--- src/rtl/rpn_stack_sequencer.sv ---
// Purpose: drives an external operand Stack from a stream of postfix tokens and reports the final value.
// Latency: operand busy 1 cycle, operator busy 5 cycles, final pop adds 3 cycles before result_valid.
// Backpressure: tok_ready is high only in IDLE; an error parks the block until rstn.
module rpn_stack_sequencer #(
    parameter int DEPTH     = 8,
    parameter int BANDWIDTH = 8
) (
    input  logic                 clk,
    input  logic                 rstn,
    input  logic                 tok_valid,
    output logic                 tok_ready,
    input  logic                 tok_is_op,
    input  logic                 tok_last,
    input  logic [BANDWIDTH-1:0] tok_data,
    output logic                 stk_push,
    output logic                 stk_pop,
    output logic [BANDWIDTH-1:0] stk_data,
    input  logic [BANDWIDTH-1:0] stk_top,
    output logic [BANDWIDTH-1:0] result,
    output logic                 result_valid,
    output logic                 error
);

    localparam int DW = $clog2(DEPTH) + 1;

    typedef enum logic [3:0] {
        S_IDLE, S_PUSH, S_POPB, S_CAPB, S_POPA, S_CAPA,
        S_PUSHR, S_FIN, S_FPOP, S_FCAP, S_ERR
    } state_t;

    state_t               state, state_nxt;
    logic [DW-1:0]        depth;
    logic                 last_q;
    logic [1:0]           opcode;
    logic [BANDWIDTH-1:0] opb;
    logic [BANDWIDTH-1:0] alu_res;
    logic                 accept;

    assign accept = tok_valid && tok_ready;

    // State register.
    always_ff @(posedge clk or negedge rstn) begin
        if (!rstn) state <= S_IDLE;
        else       state <= state_nxt;
    end

    // Next-state decode and Moore outputs towards the token source and the Stack.
    always_comb begin
        state_nxt = state;
        tok_ready = 1'b0;
        stk_push  = 1'b0;
        stk_pop   = 1'b0;
        error     = 1'b0;
        case (state)
            S_IDLE: begin
                tok_ready = 1'b1;
                if (accept) begin
                    if (tok_is_op) state_nxt = (depth < DW'(2))      ? S_ERR : S_POPB;
                    else           state_nxt = (depth == DW'(DEPTH)) ? S_ERR : S_PUSH;
                end
            end
            S_PUSH: begin
                stk_push  = 1'b1;
                state_nxt = last_q ? S_FIN : S_IDLE;
            end
            S_POPB: begin
                stk_pop   = 1'b1;
                state_nxt = S_CAPB;
            end
            S_CAPB:  state_nxt = S_POPA;
            S_POPA: begin
                stk_pop   = 1'b1;
                state_nxt = S_CAPA;
            end
            S_CAPA:  state_nxt = S_PUSHR;
            S_PUSHR: begin
                stk_push  = 1'b1;
                state_nxt = last_q ? S_FIN : S_IDLE;
            end
            S_FIN:   state_nxt = (depth != DW'(1)) ? S_ERR : S_FPOP;
            S_FPOP: begin
                stk_pop   = 1'b1;
                state_nxt = S_FCAP;
            end
            S_FCAP:  state_nxt = S_IDLE;
            S_ERR:   error = 1'b1;
            default: state_nxt = S_IDLE;
        endcase
    end

    // Operator evaluation; stk_top carries the deeper operand (opa) during CAPA.
    always_comb begin
        alu_res = '0;
        case (opcode)
            2'b00:   alu_res = stk_top + opb;
            2'b01:   alu_res = stk_top - opb;
            2'b10:   alu_res = stk_top * opb;
            default: alu_res = stk_top ^ opb;
        endcase
    end

    // Token latches, operand capture and occupancy tracking.
    always_ff @(posedge clk or negedge rstn) begin
        if (!rstn) begin
            depth    <= '0;
            last_q   <= 1'b0;
            opcode   <= 2'b00;
            opb      <= '0;
            stk_data <= '0;
        end else begin
            if (accept) begin
                last_q <= tok_last;
                if (tok_is_op) opcode   <= tok_data[1:0];
                else           stk_data <= tok_data;
            end
            if (state == S_CAPB) opb      <= stk_top;
            if (state == S_CAPA) stk_data <= alu_res;
            if (state == S_FCAP)  depth <= '0;
            else if (stk_push)    depth <= depth + DW'(1);
            else if (stk_pop)     depth <= depth - DW'(1);
        end
    end

    // Result register and its pulse update together so result is already new while result_valid is high.
    always_ff @(posedge clk or negedge rstn) begin
        if (!rstn) begin
            result       <= '0;
            result_valid <= 1'b0;
        end else begin
            result_valid <= (state == S_FCAP);
            if (state == S_FCAP) result <= stk_top;
        end
    end

endmodule
--- config.mk ---
export PLATFORM = ihp-sg13g2
export DESIGN_NAME = rpn_stack_sequencer
export DESIGN_NICKNAME = d
export VERILOG_FILES = /design/src/rtl/rpn_stack_sequencer.sv
export SDC_FILE = /design/constraint.sdc
export NUM_CORES = 1
export LEC_CHECK = 0
export BUFFER_PORTS_ARGS = -buffer_cell sg13g2_buf_2
export CAP_MARGIN = 15
export CORE_MARGIN = 20
export CORE_UTILIZATION = 31
export DETAILED_ROUTE_END_ITERATION = 16
export PLACE_DENSITY = 0.49
export SLEW_MARGIN = 10
export SYNTH_ARGS = -nofsm -noshare
export SYNTH_HDL_FRONTEND = slang
export SYNTH_SLANG_ARGS = --single-unit
--- constraint.sdc ---
create_clock -name clk -period 3.2 [get_ports clk]
set_clock_uncertainty 0.2 [all_clocks]
set_input_delay 0.48 -clock clk [delete_from_list [all_inputs] [get_ports clk]]
set_output_delay 0.48 -clock clk [all_outputs]
set_load 0.02 [all_outputs]
After elaboration in Yosys (flattened, before gate mapping) --
Index checks and enable logic that the tools add are counted.
Word-level totals: register bits after elaboration 36, input bits 21, output and inout bits 21, logic and storage cells 60
Cells by class: add/subtract/negate cells 4, $mul 1, magnitude comparators 1, eq/ne operators 16, muxes and demuxes 18, bitwise operators 2, reductions and logical operators 10
Operators by type and width (number):
- 4-bit one-hot mux with 9 select lines | 1
- 4-bit two-way mux | 7
- 8-bit two-way mux | 3
- 8-bit one-hot mux with 3 select lines | 1
- 4-bit by 3-bit equality test with 1-bit output, second input constant | 4
- 4-bit equality test, second input constant | 4
- 8-bit adder | 1
- 4-bit by 2-bit equality test with 1-bit output, second input constant | 2
- 8-bit by 8-bit multiplier with 8-bit output | 1
- 8-bit subtractor | 1
- 8-bit XOR | 1
- 2-bit AND reduction | 3
- 4-bit by 1-bit adder with 4-bit output, second input constant | 1
- 4-bit by 1-bit equality test with 1-bit output, second input constant | 1
- 4-bit logical NOT | 1
- 4-bit by 2-bit < comparator with 1-bit output, second input constant | 1
- 1-bit two-way mux | 4
- 4-bit by 1-bit inequality test with 1-bit output, second input constant | 1
- 4-bit by 1-bit subtractor with 4-bit output, second input constant | 1
- 3-bit two-way mux | 1
- 3-bit nonzero test | 1
- 3-bit OR reduction | 1
- 2-bit by 1-bit equality test with 1-bit output, second input constant | 1
- 2-bit equality test, second input constant | 1
- 8 further kinds | 8

Longest topological paths before layout --
Gate-level depths: netlist of the first run.
word-level depth 6, mapped depth 14, depth with buffers taken out 11

Worst setup path before layout of the first run --
No wires, ideal clock.
path kind input-to-reg, from input port stk_top[2], to register stk_data[6], setup time 127 ps, data arrival time 1959 ps, required time 2873 ps, path slack 914 ps, stages on the path 12, path buffers 1, path through buf_4 > nand2_1 > o21ai_1 > xnor2_1 > nor3_1 > nand2b_1 > xnor2_1 > nand2_1 > xnor2_1 > xor2_1 > a221oi_1 > a21oi_1
Between the ends: cells in the longest elaborated chain, start to end 3, elaborated cells between the ends (all ways) 5, those cells by class add/sub: 2; mul: 1; mux: 2
Ends and longest elaborated chain:
- from (decl) | line 18 | input logic [BANDWIDTH-1:0] stk_top,
- 8-bit by 8-bit multiplier with 8-bit output (tied with other cells) | line 97 | 2'b10: alu_res = stk_top * opb;
- 8-bit one-hot mux with 3 select lines (*) | line 94 | case (opcode)
- 8-bit two-way mux (*) | line 117 | if (state == S_CAPA) stk_data <= alu_res;
- to (signal assigned) | line 114 | else stk_data <= tok_data;
- to (signal assigned) | line 117
- to (decl) | line 17 | output logic [BANDWIDTH-1:0] stk_data,
Mark *: on every way between the ends. The rest lies on a longest branch, timed or not. A chain may end at the register's enable or synchronous reset.

Final worst setup path of the first run --
from input port stk_top[1], to register stk_data[7]
The elaborated chain is that of the path after synthesis.

==> metrics.md, run 1 <==
| Metric | Value |
|---|---|
| Post-layout net count | 563 |
| Maximum number of pins on one net before global-route repair | 9 |
| Final setup violation count | 0 |
| Post-CTS repair timing setup buffer count | 0 |
| Total routed wirelength | about 14,000 um |
| Yosys cell types | 34 |
| Clock transition time at the flip-flop clock pins of the worst setup and hold paths | around 0.030 ns |
| Total GRT Usage | under 10% |
| Clock latency on the worst-skew pair | 0.17 ns |
| Worst Hold Class | reg -> reg |
| Fraction of final layout cells with drive strength greater than 1 | a little over a tenth |
| Total half-perimeter wirelength after legalization and detailed placement | roughly 11,000 um |
| Starting Density | 32.09% |
| R2R Path Start | opb[0] |
| Area taken by multi-input logic gates | around 0.0041 mm^2 |
| Reg2reg path depth | 12 |
| Sinks on Clock Net | 36 |
| # hold bufs at CTS | 0 |
| Actual transition at the worst max-transition pin | ~0.34 ns |
| Ant diodes | 0 |
| Worst reg2reg endpoint | stk_data[7] |
| # resized after CTS | 0 |
| Total via count after detailed routing | about 3,400 |
| Kind of start point of the critical path | input pin |
| Via count of the first global-routing pass | roughly 3,600 |
| Number of max-fanout violations in the final report | 0 |
| Final cell utilization of the core | between 30% and 40% |
| Max-slew violation count | 0 |
| Clock Path Buffers | 2 |
| Setup repair after global routing missed its margin | no |
| H-tree Lvls | 3 |
| Avg WL per Cell | 25.97 um |
| Crit Path Category | in -> reg |
| Total gr overflow | 0 |
| Final total negative setup slack | 0 ns |
| Number of hold violations in the final report | 0 |
| Result of the run | finished, final reports clean |
| Worst setup slack after placement | between 0.5 and 0.6 ns |
| Launch point of the worst hold path | stk_data[1] |
| Overall power of the completed layout | ~3.6 mW |
| Number of antenna violations at the first check in global routing | 0 |
| Power density cells | 517.0 mW/mm^2 |
| Global-route wire length before repair | 22,660 um |
| Via density per instance | between 6 and 7 |
| Post-synth net total | around 500 |
| Core Box Area | 0.02007 mm^2 |
| Most frequent cells in the layout | nand2_1 (69), o21ai_1 (57), xnor2_1 (45) |
| Final cycle utilization of the critical path | roughly 78% |
| Number of rows in the core area | 37 |
| End of the worst hold path | stk_data[1] |
| Arrival time reported for the critical path endpoint | 2.35 ns |
| Clock tree from TritonCTS | built |
| Crit. End Element | flip-flop |
| Maximum operating frequency | approximately 400 MHz |
| Die Footprint | 0.03391 mm^2 |
| Number of remaining DRC errors | 0 |
| Cell chosen for the clock root | buf_8 |
| Number of iterations in the first detailed-routing pass | 4 |
| Footprint of the flip-flops and latches | around 0.0018 mm^2 |
| Number of design-rule violations left by the first detailed-router iteration | 158 |
| Slew Limit Headroom | between 80% and 90% |
| MaxCap Viol Count | 0 |
| Synth Flop Type | dfrbpq_1 |
| Leakage power | about 850 nW |
| Sequential-to-total area share from yosys stat | 27.38% |
| Die outline width | roughly 180 um |
| Instance count of the mapped netlist | 494 |
| IO Pins | 42 |
| Count of inserted tapcells | 0 |
| Fillers | ~1,400 |
| Depth of the worst hold-timing path | 2 |
| Area Growth Syn to Fin | 7.014% |
| Peak fanout along the critical path | 8 |
| Total clock buffers created by CTS | 9 |
| Height of the chip | roughly 180 um |
| DRT antenna net count | 0 |
| YS warnings | 1 |
| Netlist area before placement | around 0.0064 mm^2 |
| Leading cell type in the layout, fill and taps excluded | nand2_1 |
| Worst Path Required | 3.04 ns |
| FF-to-FF setup slack | just under 0.8 ns |
| Minimum period implied by the final worst setup slack | 2.503 ns |
| Input/output buffers | 41 |
| Per-instance average area after synthesis | 13.04 um^2 |
| Maximum vdd drop | around 0.0098 V |
| Post-route setup slack | approximately 0.70 ns |
| #FFs+latches synth | 36 |
| Weighted congestion reported at the end of routability-driven placement | just under 0.5 |
==> sequential cells by signal, indices dropped and copies added, names as in the netlist <==
register,cells
opb,8
result,8
stk_data,8
depth,4
state,4
opcode,2
last_q,1
result_valid,1
==> cell usage after synthesis (9+ instances only) <==
cell / number / area (um^2)
nand2b_1: 12 / 108.9
a22oi_1: 12 / 130.2
xnor2_1: 45 / 653.2
inv_1: 19 / 103.4
nor3_1: 13 / 117.9
xor2_1: 18 / 261.3
a21oi_1: 32 / 290.3
buf_4: 9 / 130.6
buf_1: 25 / 181.4
nand2_1: 69 / 500.8
nand3_1: 12 / 108.9
o21ai_1: 57 / 517.1
mux2_1: 16 / 290.3
dfrbpq_1: 36 / 1764
nor2_1: 31 / 225.0
and2_1: 14 / 127.0
==> area by class of cell <==
type	instances	share of cell area [%]
Multi-Input combinational cell	398	60.17
Sequential cell	36	25.59
Timing Repair Buffer	78	9.345
Clock buffer	9	3.080
Inverter	19	1.500
Clock inverter	4	0.3159
==> per-layer routing <==
| metal | up-vias | part of all wire (%) | GRT usage, % | wire [um] |
|---|---|---|---|---|
| Metal1 | 1803 | - | - | - |
| Metal2 | 1542 | 52 | 13.86 | 7402 |
| Metal3 | 39 | 46 | 9.455 | 6441 |
| Metal4 | 0 | 2.0 | 0.06697 | 284 |
| Metal5 | - | 0 | 0 | 0 |
==> cells by family (layout without fill, tap and decap cells) <==
family / after synthesis / in the layout / share of synthesized area, %
xor gates and xnor gates: 63 / 63 / 14.20
DFF: 36 / 36 / 27.38
muxes: 16 / 16 / 4.507
and+or+nand+nor: 199 / 199 / 27.07
buffers and inverters: 60 / 110 / 8.226
AOI/OAI and AO/OA: 120 / 120 / 18.61
==> per-stage QoR <==
stage / instances / hold WS (ns) / area [um^2]
floorplan: 494 / 0.1195 / 6441
global placement: 531 / 0.07451 / 6659
detailed placement: 531 / 0.08441 / 6659
CTS: 544 / 0.08919 / 6893
global route: 544 / 0.1067 / 6893
finish: 544 / 0.08499 / 6893
==> worst max-delay path by stage <==
stage | start | end | slack [ns] | depth (start not counted)
after CTS | stk_top[1] | stk_data[7] | 0.72 | 13
after global routing | stk_top[0] | stk_data[6] | 0.52 | 13
after global placement | stk_top[0] | stk_data[6] | 0.58 | 13
after detailed placement | stk_top[1] | stk_data[7] | 0.53 | 13
after floorplan | stk_top[2] | stk_data[6] | 0.91 | 12
final | stk_top[1] | stk_data[7] | 0.70 | 13
==> critical path: stages <==
cell      delay [ns]
buf_2           0.07
buf_1           0.16
buf_1           0.18
a21o_1          0.15
nand3_1         0.08
a221oi_1        0.28
a21oi_1         0.14
nor4_2          0.28
a21o_2          0.18
a21oi_2         0.06
xnor2_1         0.11
a22oi_1         0.10
a21oi_1         0.08
==> report_power, final <==
| group | switching, mW | total, mW | internal [mW] |
|---|---|---|---|
| combinational | 1.24 | 2.15 | 0.912 |
| clock | 0.134 | 0.345 | 0.210 |
| sequential | 0.146 | 1.07 | 0.923 |
| total | 1.52 | 3.56 | 2.05 |
Note: power is estimated with default switching activity, not from simulation.
==> run 2, diff against run 1 <==
--- a/config.mk
+++ b/config.mk
@@ -10,7 +10,7 @@
 export CORE_MARGIN = 20
 export CORE_UTILIZATION = 31
 export DETAILED_ROUTE_END_ITERATION = 16
-export PLACE_DENSITY = 0.49
+export PLACE_DENSITY = 0.51
 export SLEW_MARGIN = 10
 export SYNTH_ARGS = -nofsm -noshare
 export SYNTH_HDL_FRONTEND = slang
==> constraint.sdc (replaced) <==
create_clock -name clk -period 2.2 [get_ports clk]
set_clock_uncertainty 0.2 [all_clocks]
set_input_delay 0.33 -clock clk [delete_from_list [all_inputs] [get_ports clk]]
set_output_delay 0.33 -clock clk [all_outputs]
set_load 0.02 [all_outputs]
==> metrics.md, run 2 (synthesized netlist as in run 1, its figures left out) <==
| Metric | Value |
|---|---|
| Worst Path Required | approximately 2.1 ns |
| MaxCap Viol Count | 0 |
| Post-layout net count | just over 600 |
| Max-slew violation count | 0 |
| Maximum operating frequency | 481.4 MHz |
| Height of the chip | around 180 um |
| Number of remaining DRC errors | 0 |
| Sinks on Clock Net | 36 |
| Total GRT Usage | ~5.9% |
| Cell chosen for the clock root | buf_8 |
| Power density cells | around 750 mW/mm^2 |
| Total gr overflow | 0 |
| Number of design-rule violations left by the first detailed-router iteration | around 170 |
| Clock Path Buffers | 2 |
| Fraction of final layout cells with drive strength greater than 1 | a little under an eighth |
| Final cycle utilization of the critical path | 94.42% |
| Launch point of the worst hold path | result[2] |
| Final setup violation count | 0 |
| Total clock buffers created by CTS | 9 |
| Slew Limit Headroom | about 90% |
| Number of rows in the core area | 37 |
| Number of iterations in the first detailed-routing pass | 4 |
| Avg WL per Cell | 24.18 um |
| Leakage power | between 800 and 900 nW |
| Crit. End Element | flip-flop |
| Start point of the critical path | stk_top[0] |
| Maximum number of pins on one net before global-route repair | 9 |
| Weighted congestion reported at the end of routability-driven placement | between 0.4 and 0.5 |
| Count of inserted tapcells | 0 |
| Actual transition at the worst max-transition pin | roughly 0.24 ns |
| DRT antenna net count | 0 |
| Total routed wirelength | 14,510 um |
| Final standard cell area without fillers | 0.007359 mm^2 |
| Ant diodes | 0 |
| Most frequent cells in the layout | buf_1 (83), nand2_1 (67), o21ai_1 (57) |
| Arrival time reported for the critical path endpoint | approximately 1.9 ns |
| Worst Hold Class | reg -> reg |
| FF-to-FF setup slack | 0.15 ns |
| # hold bufs at CTS | 0 |
| Maximum vdd drop | roughly 0.013 V |
| Total half-perimeter wirelength after legalization and detailed placement | between 10,000 and 15,000 um |
| Minimum period implied by the final worst setup slack | a little over 2 ns |
| IO Pins | 42 |
| H-tree Lvls | 3 |
| Starting Density | between 30% and 40% |
| Die Footprint | 0.03391 mm^2 |
| Input/output buffers | 41 |
| Result of the run | finished, final reports clean |
| Overall power of the completed layout | 5.516 mW |
| End of the worst hold path | result[2] |
| Number of max-fanout violations in the final report | 0 |
| Setup repair after global routing missed its margin | no |
| Clock transition time at the flip-flop clock pins of the worst setup and hold paths | ~0.030 ns |
| Clock latency on the worst-skew pair | about 0.18 ns |
| Peak fanout along the critical path | 7 |
| Worst reg2reg endpoint | stk_data[7] |
| Die outline width | between 150 and 200 um |
| Post-Place Cell Area | 0.007074 mm^2 |
| Core Box Area | around 0.02 mm^2 |
| Crit Path Category | in -> reg |
| Via count of the first global-routing pass | between 3,000 and 4,000 |
| Reg2reg path depth | 13 |
| Clock tree from TritonCTS | built |
| R2R Path Start | opb[1] |
| Total via count after detailed routing | between 3,000 and 4,000 |
| Number of antenna violations at the first check in global routing | 0 |
| Depth of the worst hold-timing path | 2 |
| Global-route wire length before repair | 23,000 um |
| Area Growth Syn to Fin | 14.25% |
| Number of hold violations in the final report | 0 |
| Via density per instance | about 6.1 |
| Largest registers ranked by flip-flop count | opb: 8 flops, result: 8 flops, stk_data: 8 flops |
| Leading cell type in the layout, fill and taps excluded | buf_1 |
| Kind of start point of the critical path | input pin |
[run 2: stage by stage]
step | hold slack, ns | std cells | TNS [ns] | utilization (%) | worst slack, ns
global route | 0.1080 | 600 | 0 | 36.66 | 0.009268
floorplan | 0.1195 | 494 | 0 | - | 0.06398
finish | 0.08181 | 600 | 0 | 36.66 | 0.1227
CTS | 0.08765 | 597 | 0 | 36.41 | 0.09930
detailed placement | 0.08323 | 584 | -0.09745 | 35.24 | -0.05659
global placement | 0.07696 | 584 | -0.04988 | 35.24 | -0.04067
[run 2: critical path: stages]
cell and delay, ns:
buf_2 0.10, buf_2 0.11, buf_1 0.14, a21o_1 0.10, nand3_1 0.08, a221oi_1 0.24
a21oi_1 0.13, nor4_2 0.18, a21o_2 0.16, a21oi_2 0.06, xnor2_1 0.11, a22oi_1 0.12
a21oi_1 0.08
[run 2: report_power, final]
part / switching [mW] / internal (mW)
sequential: 0.189 / 1.35
combinational: 1.92 / 1.55
clock: 0.205 / 0.306
total: 2.31 / 3.20
[run 2: worst max path at each step]
stage | end | cells after the start | slack (ns)
4_1_cts | stk_data[7] | 13 | 0.1
6_report | stk_data[7] | 13 | 0.12
3_5_place_dp | stk_data[7] | 13 | -0.06
5_1_grt | stk_data[7] | 13 | 0.009
3_3_place_gp | stk_data[7] | 13 | -0.04
2_1_floorplan | stk_data[6] | 12 | 0.06
[run 2: final cells by class]
cell class              instances  area (um^2)
repair buffers                134         1096
inverters                      19        103.4
fillers                      1357        12710
clock inverters                 4        21.77
clock buffers                   9        212.3
flip-flops and latches         36         1771
multi-input cells             398         4155
[run 2: layer usage]
| layer | wire length (um) | vias up | track usage (%) | part of all wire [%] |
|---|---|---|---|---|
| Metal5 | 24 | - | 0 | 0.17 |
| Metal2 | 7387 | 1681 | 14.14 | 51 |
| Metal1 | - | 1920 | - | - |
| Metal4 | 537 | 2 | 0 | 3.7 |
| Metal3 | 6561 | 72 | 9.835 | 45 |
[run 2: repair_timing]
item / CTS / global route
gates resized for setup: 0 / 9
setup buffers: 0 / 3
setup endpoints to repair: 0 / 2
==> run 3, diff against run 2 <==
--- a/config.mk
+++ b/config.mk
@@ -5,13 +5,13 @@
 export SDC_FILE = /design/constraint.sdc
 export NUM_CORES = 1
 export LEC_CHECK = 0
+export ABC_AREA = 1
 export BUFFER_PORTS_ARGS = -buffer_cell sg13g2_buf_2
 export CAP_MARGIN = 15
 export CORE_MARGIN = 20
 export CORE_UTILIZATION = 31
 export DETAILED_ROUTE_END_ITERATION = 16
 export PLACE_DENSITY = 0.51
-export SLEW_MARGIN = 10
 export SYNTH_ARGS = -nofsm -noshare
 export SYNTH_HDL_FRONTEND = slang
 export SYNTH_SLANG_ARGS = --single-unit
==> metrics.md, run 3 <==
| Metric | Value |
|---|---|
| Starting Density | 31.93% |
| WL Metal3 | 5742 um |
| Cell chosen for the clock root | buf_8 |
| Leakage power | 785.4 nW |
| Number of antenna violations at the first check in global routing | 0 |
| Topmost layer with routed signal wires | Metal4 |
| Via count of the first global-routing pass | around 3,300 |
| Slowest cell on the critical path | dfrbpq_2 |
| Crit Path Category | reg -> reg |
| Maximum number of pins on one net before global-route repair | 9 |
| H-tree Lvls | 3 |
| Final standard cell area without fillers | around 0.007 mm^2 |
| Final cycle utilization of the critical path | roughly 95% |
| Clock transition time at the flip-flop clock pins of the worst setup and hold paths | about 0.03 ns |
| Total half-perimeter wirelength after legalization and detailed placement | roughly 11,000 um |
| IO Pins | 42 |
| Clock Path Buffers | 2 |
| Clock latency on the worst-skew pair | 0.17 ns |
| Setup repair after global routing missed its margin | yes |
| Number of hold violations in the final report | 0 |
| Power density cells | a little over 700 mW/mm^2 |
| Kind of start point of the critical path | flip-flop |
| Fraction of final layout cells with drive strength greater than 1 | between 15 and 20% |
| Minimum period implied by the final worst setup slack | between 2 and 2.5 ns |
| Synth Flop Type | dfrbpq_1 |
| Post-Place Cell Area | between 0.006 and 0.007 mm^2 |
| Die Footprint | 0.03237 mm^2 |
| Total gr overflow | 0 |
| MaxCap Viol Count | 0 |
| Clock tree from TritonCTS | built |
| Post-layout net count | around 620 |
| Arrival time reported for the critical path endpoint | just under 2 ns |
| Leading cell type in the layout, fill and taps excluded | nand2_1 |
| Weighted congestion reported at the end of routability-driven placement | 0.4990 |
| DRT antenna net count | 0 |
| Crit. End Element | flip-flop |
| Wire length the detailed router placed on Metal2 | around 6700 um |
| Global-route wire length before repair | approximately 20,000 um |
| YS warnings | 1 |
| #FFs+latches synth | 36 |
| DR WL Metal4 | between 300 and 400 um |
| Total clock buffers created by CTS | 9 |
| Area Growth Syn to Fin | 12.62% |
| Yosys cell types | 29 |
| Ant diodes | 0 |
| Peak fanout along the critical path | 5 |
| Core Box Area | about 0.019 mm^2 |
| Maximum vdd drop | ~0.012 V |
| Sequential-to-total area share from yosys stat | approximately 29% |
| Per-instance average area after synthesis | between 10 and 15 um^2 |
| Worst hold-check slack | around 0.09 ns |
| Netlist area before placement | between 0.006 and 0.007 mm^2 |
| Cells taking the most area after synthesis | dfrbpq_1 (29%), nand2_1 (15%), o21ai_1 (7.3%), inv_1 (7.0%), nand3_1 (6.7%) |
| Biggest area consumer among synthesized cells | dfrbpq_1 |
| Worst Hold Class | reg -> reg |
| Area share of the leading cell type in the synthesized netlist | slightly below 30% |
| Final setup violation count | 0 |
| Total routed wirelength | ~13,000 um |
| Overall power of the completed layout | 4.842 mW |
| Slew Limit Headroom | between 90% and 100% |
| Worst Path Required | 2.05 ns |
| Number of design-rule violations left by the first detailed-router iteration | 154 |
| Number of rows in the core area | 36 |
| Most numerous cell in the Yosys netlist | nand2_1 |
| Result of the run | finished, final reports clean |
| Number of max-fanout violations in the final report | 0 |
| Actual transition at the worst max-transition pin | 0.2272 ns |
| Instance count of the mapped netlist | 518 |
| Maximum operating frequency | ~480 MHz |
| Via density per instance | 5.560 |
| Ranking of synthesized cells by instance count | nand2_1 (123), inv_1 (78), o21ai_1 (49) |
| Count of inserted tapcells | 0 |
| Number of remaining DRC errors | 0 |
| Post-synth net total | around 540 |
| Largest registers ranked by flip-flop count | opb: 8 flops, result: 8 flops, stk_data: 8 flops |
| Avg WL per Cell | ~21 um |
| Worst-path cell chain | nand2_2 > buf_2 > buf_1 > nor2_2 > nand2_1 > nand3_1 > nand3_1 > nand3_1 > nand3_1 > nand3_1 > a21oi_2 > o21ai_1 > nand2_2 > nand3_1 > nand3_1 > nand2_2 > nand2_2 > nand2_2 |
| Input/output buffers | 41 |
| Total GRT Usage | under 10% |
| Total via count after detailed routing | roughly 3,400 |
| Die outline width | approximately 180 um |
| Height of the chip | between 150 and 200 um |
| Most Frequent Cell on Critical Path | nand3_1 |
| Number of iterations in the first detailed-routing pass | 4 |
| Sinks on Clock Net | 36 |
| Max-slew violation count | 0 |
| Longest individual stage delay on the worst path | ~0.22 ns |
| Most frequent cells in the layout | nand2_1 (116), inv_1 (81), o21ai_1 (49) |
## run 3: changes by cell type after synthesis, moves of 11 or more
cell and change:
inv_1 +59, nand3_1 +33, nand2_1 +54, xnor2_1 -18, nand2_2 +25, mux2_1 -13, buf_1 -19, and2_1 -11
## run 3: timing repair
item | in CTS | in global routing
setup buffers | 0 | 8
gates resized for setup | 0 | 16
setup endpoints to repair | 0 | 4
hold buffers | 0 | 0
## run 3: metrics by stage
step                      setup TNS, ns  std cells  util, %  worst slack, ns
after floorplan                       0        518        -           0.2496
after global placement         -0.05349        584    34.14         -0.03036
after detailed placement        -0.1912        584    34.14         -0.07912
after CTS                             0        597    35.38          0.04587
after global routing            -0.1238        605    35.96         -0.06249
final                                 0        605    35.96           0.1088
## run 3: final timing paths
check,startpoint,end,slack [ns],cells after the start
setup reg to reg,opb[3],stk_data[7],0.11,18
min in group asynchronous,rstn,result_valid,0.21,1
hold reg to reg,result[4],result[4],0.09,2
max in group asynchronous,rstn,stk_data[5],1.11,3
hold / removal,result[4],result[4],0.09,2
setup / recovery,opb[3],stk_data[7],0.11,18
## run 3: critical path: cells and delay by family, from the launching register on
kind / cells / cell delay (ns)
buffers and inverters: 2 / 0.16
AOI/OAI and AO/OA: 2 / 0.24
DFF: 1 / 0.22
and+or+nand+nor: 14 / 1.15
## run 3: cells by family (layout without fill, tap and decap cells)
group	after synthesis	after routing	share of synthesized area, %
and+or+nand+nor	251	251	34.20
muxes	3	3	0.8969
DFF	36	36	29.06
buffers and inverters	98	185	12.08
xor gates and xnor gates	39	39	9.328
AOI/OAI and AO/OA	91	91	14.44
## run 3: metal layers
metal | GRT usage (%) | vias up
Metal1 | - | 1834
Metal2 | 13.08 | 1464
Metal3 | 8.944 | 66
Metal4 | 0 | 0
Metal5 | 0 | -
## run 3: final cells by class
class	count	area (um^2)
clock buffers	9	212.3
clock inverters	4	21.77
fillers	1293	12170
inverters	80	451.8
multi-input cells	384	3598
flip-flops and latches	36	1773
repair buffers	92	778.4
## run 3: where the power goes
part           switching (mW)  internal (mW)  total [mW]
registers               0.188           1.34        1.53
clock network           0.185          0.305       0.492
logic                    1.68           1.14        2.82
total                    2.05           2.79        4.84
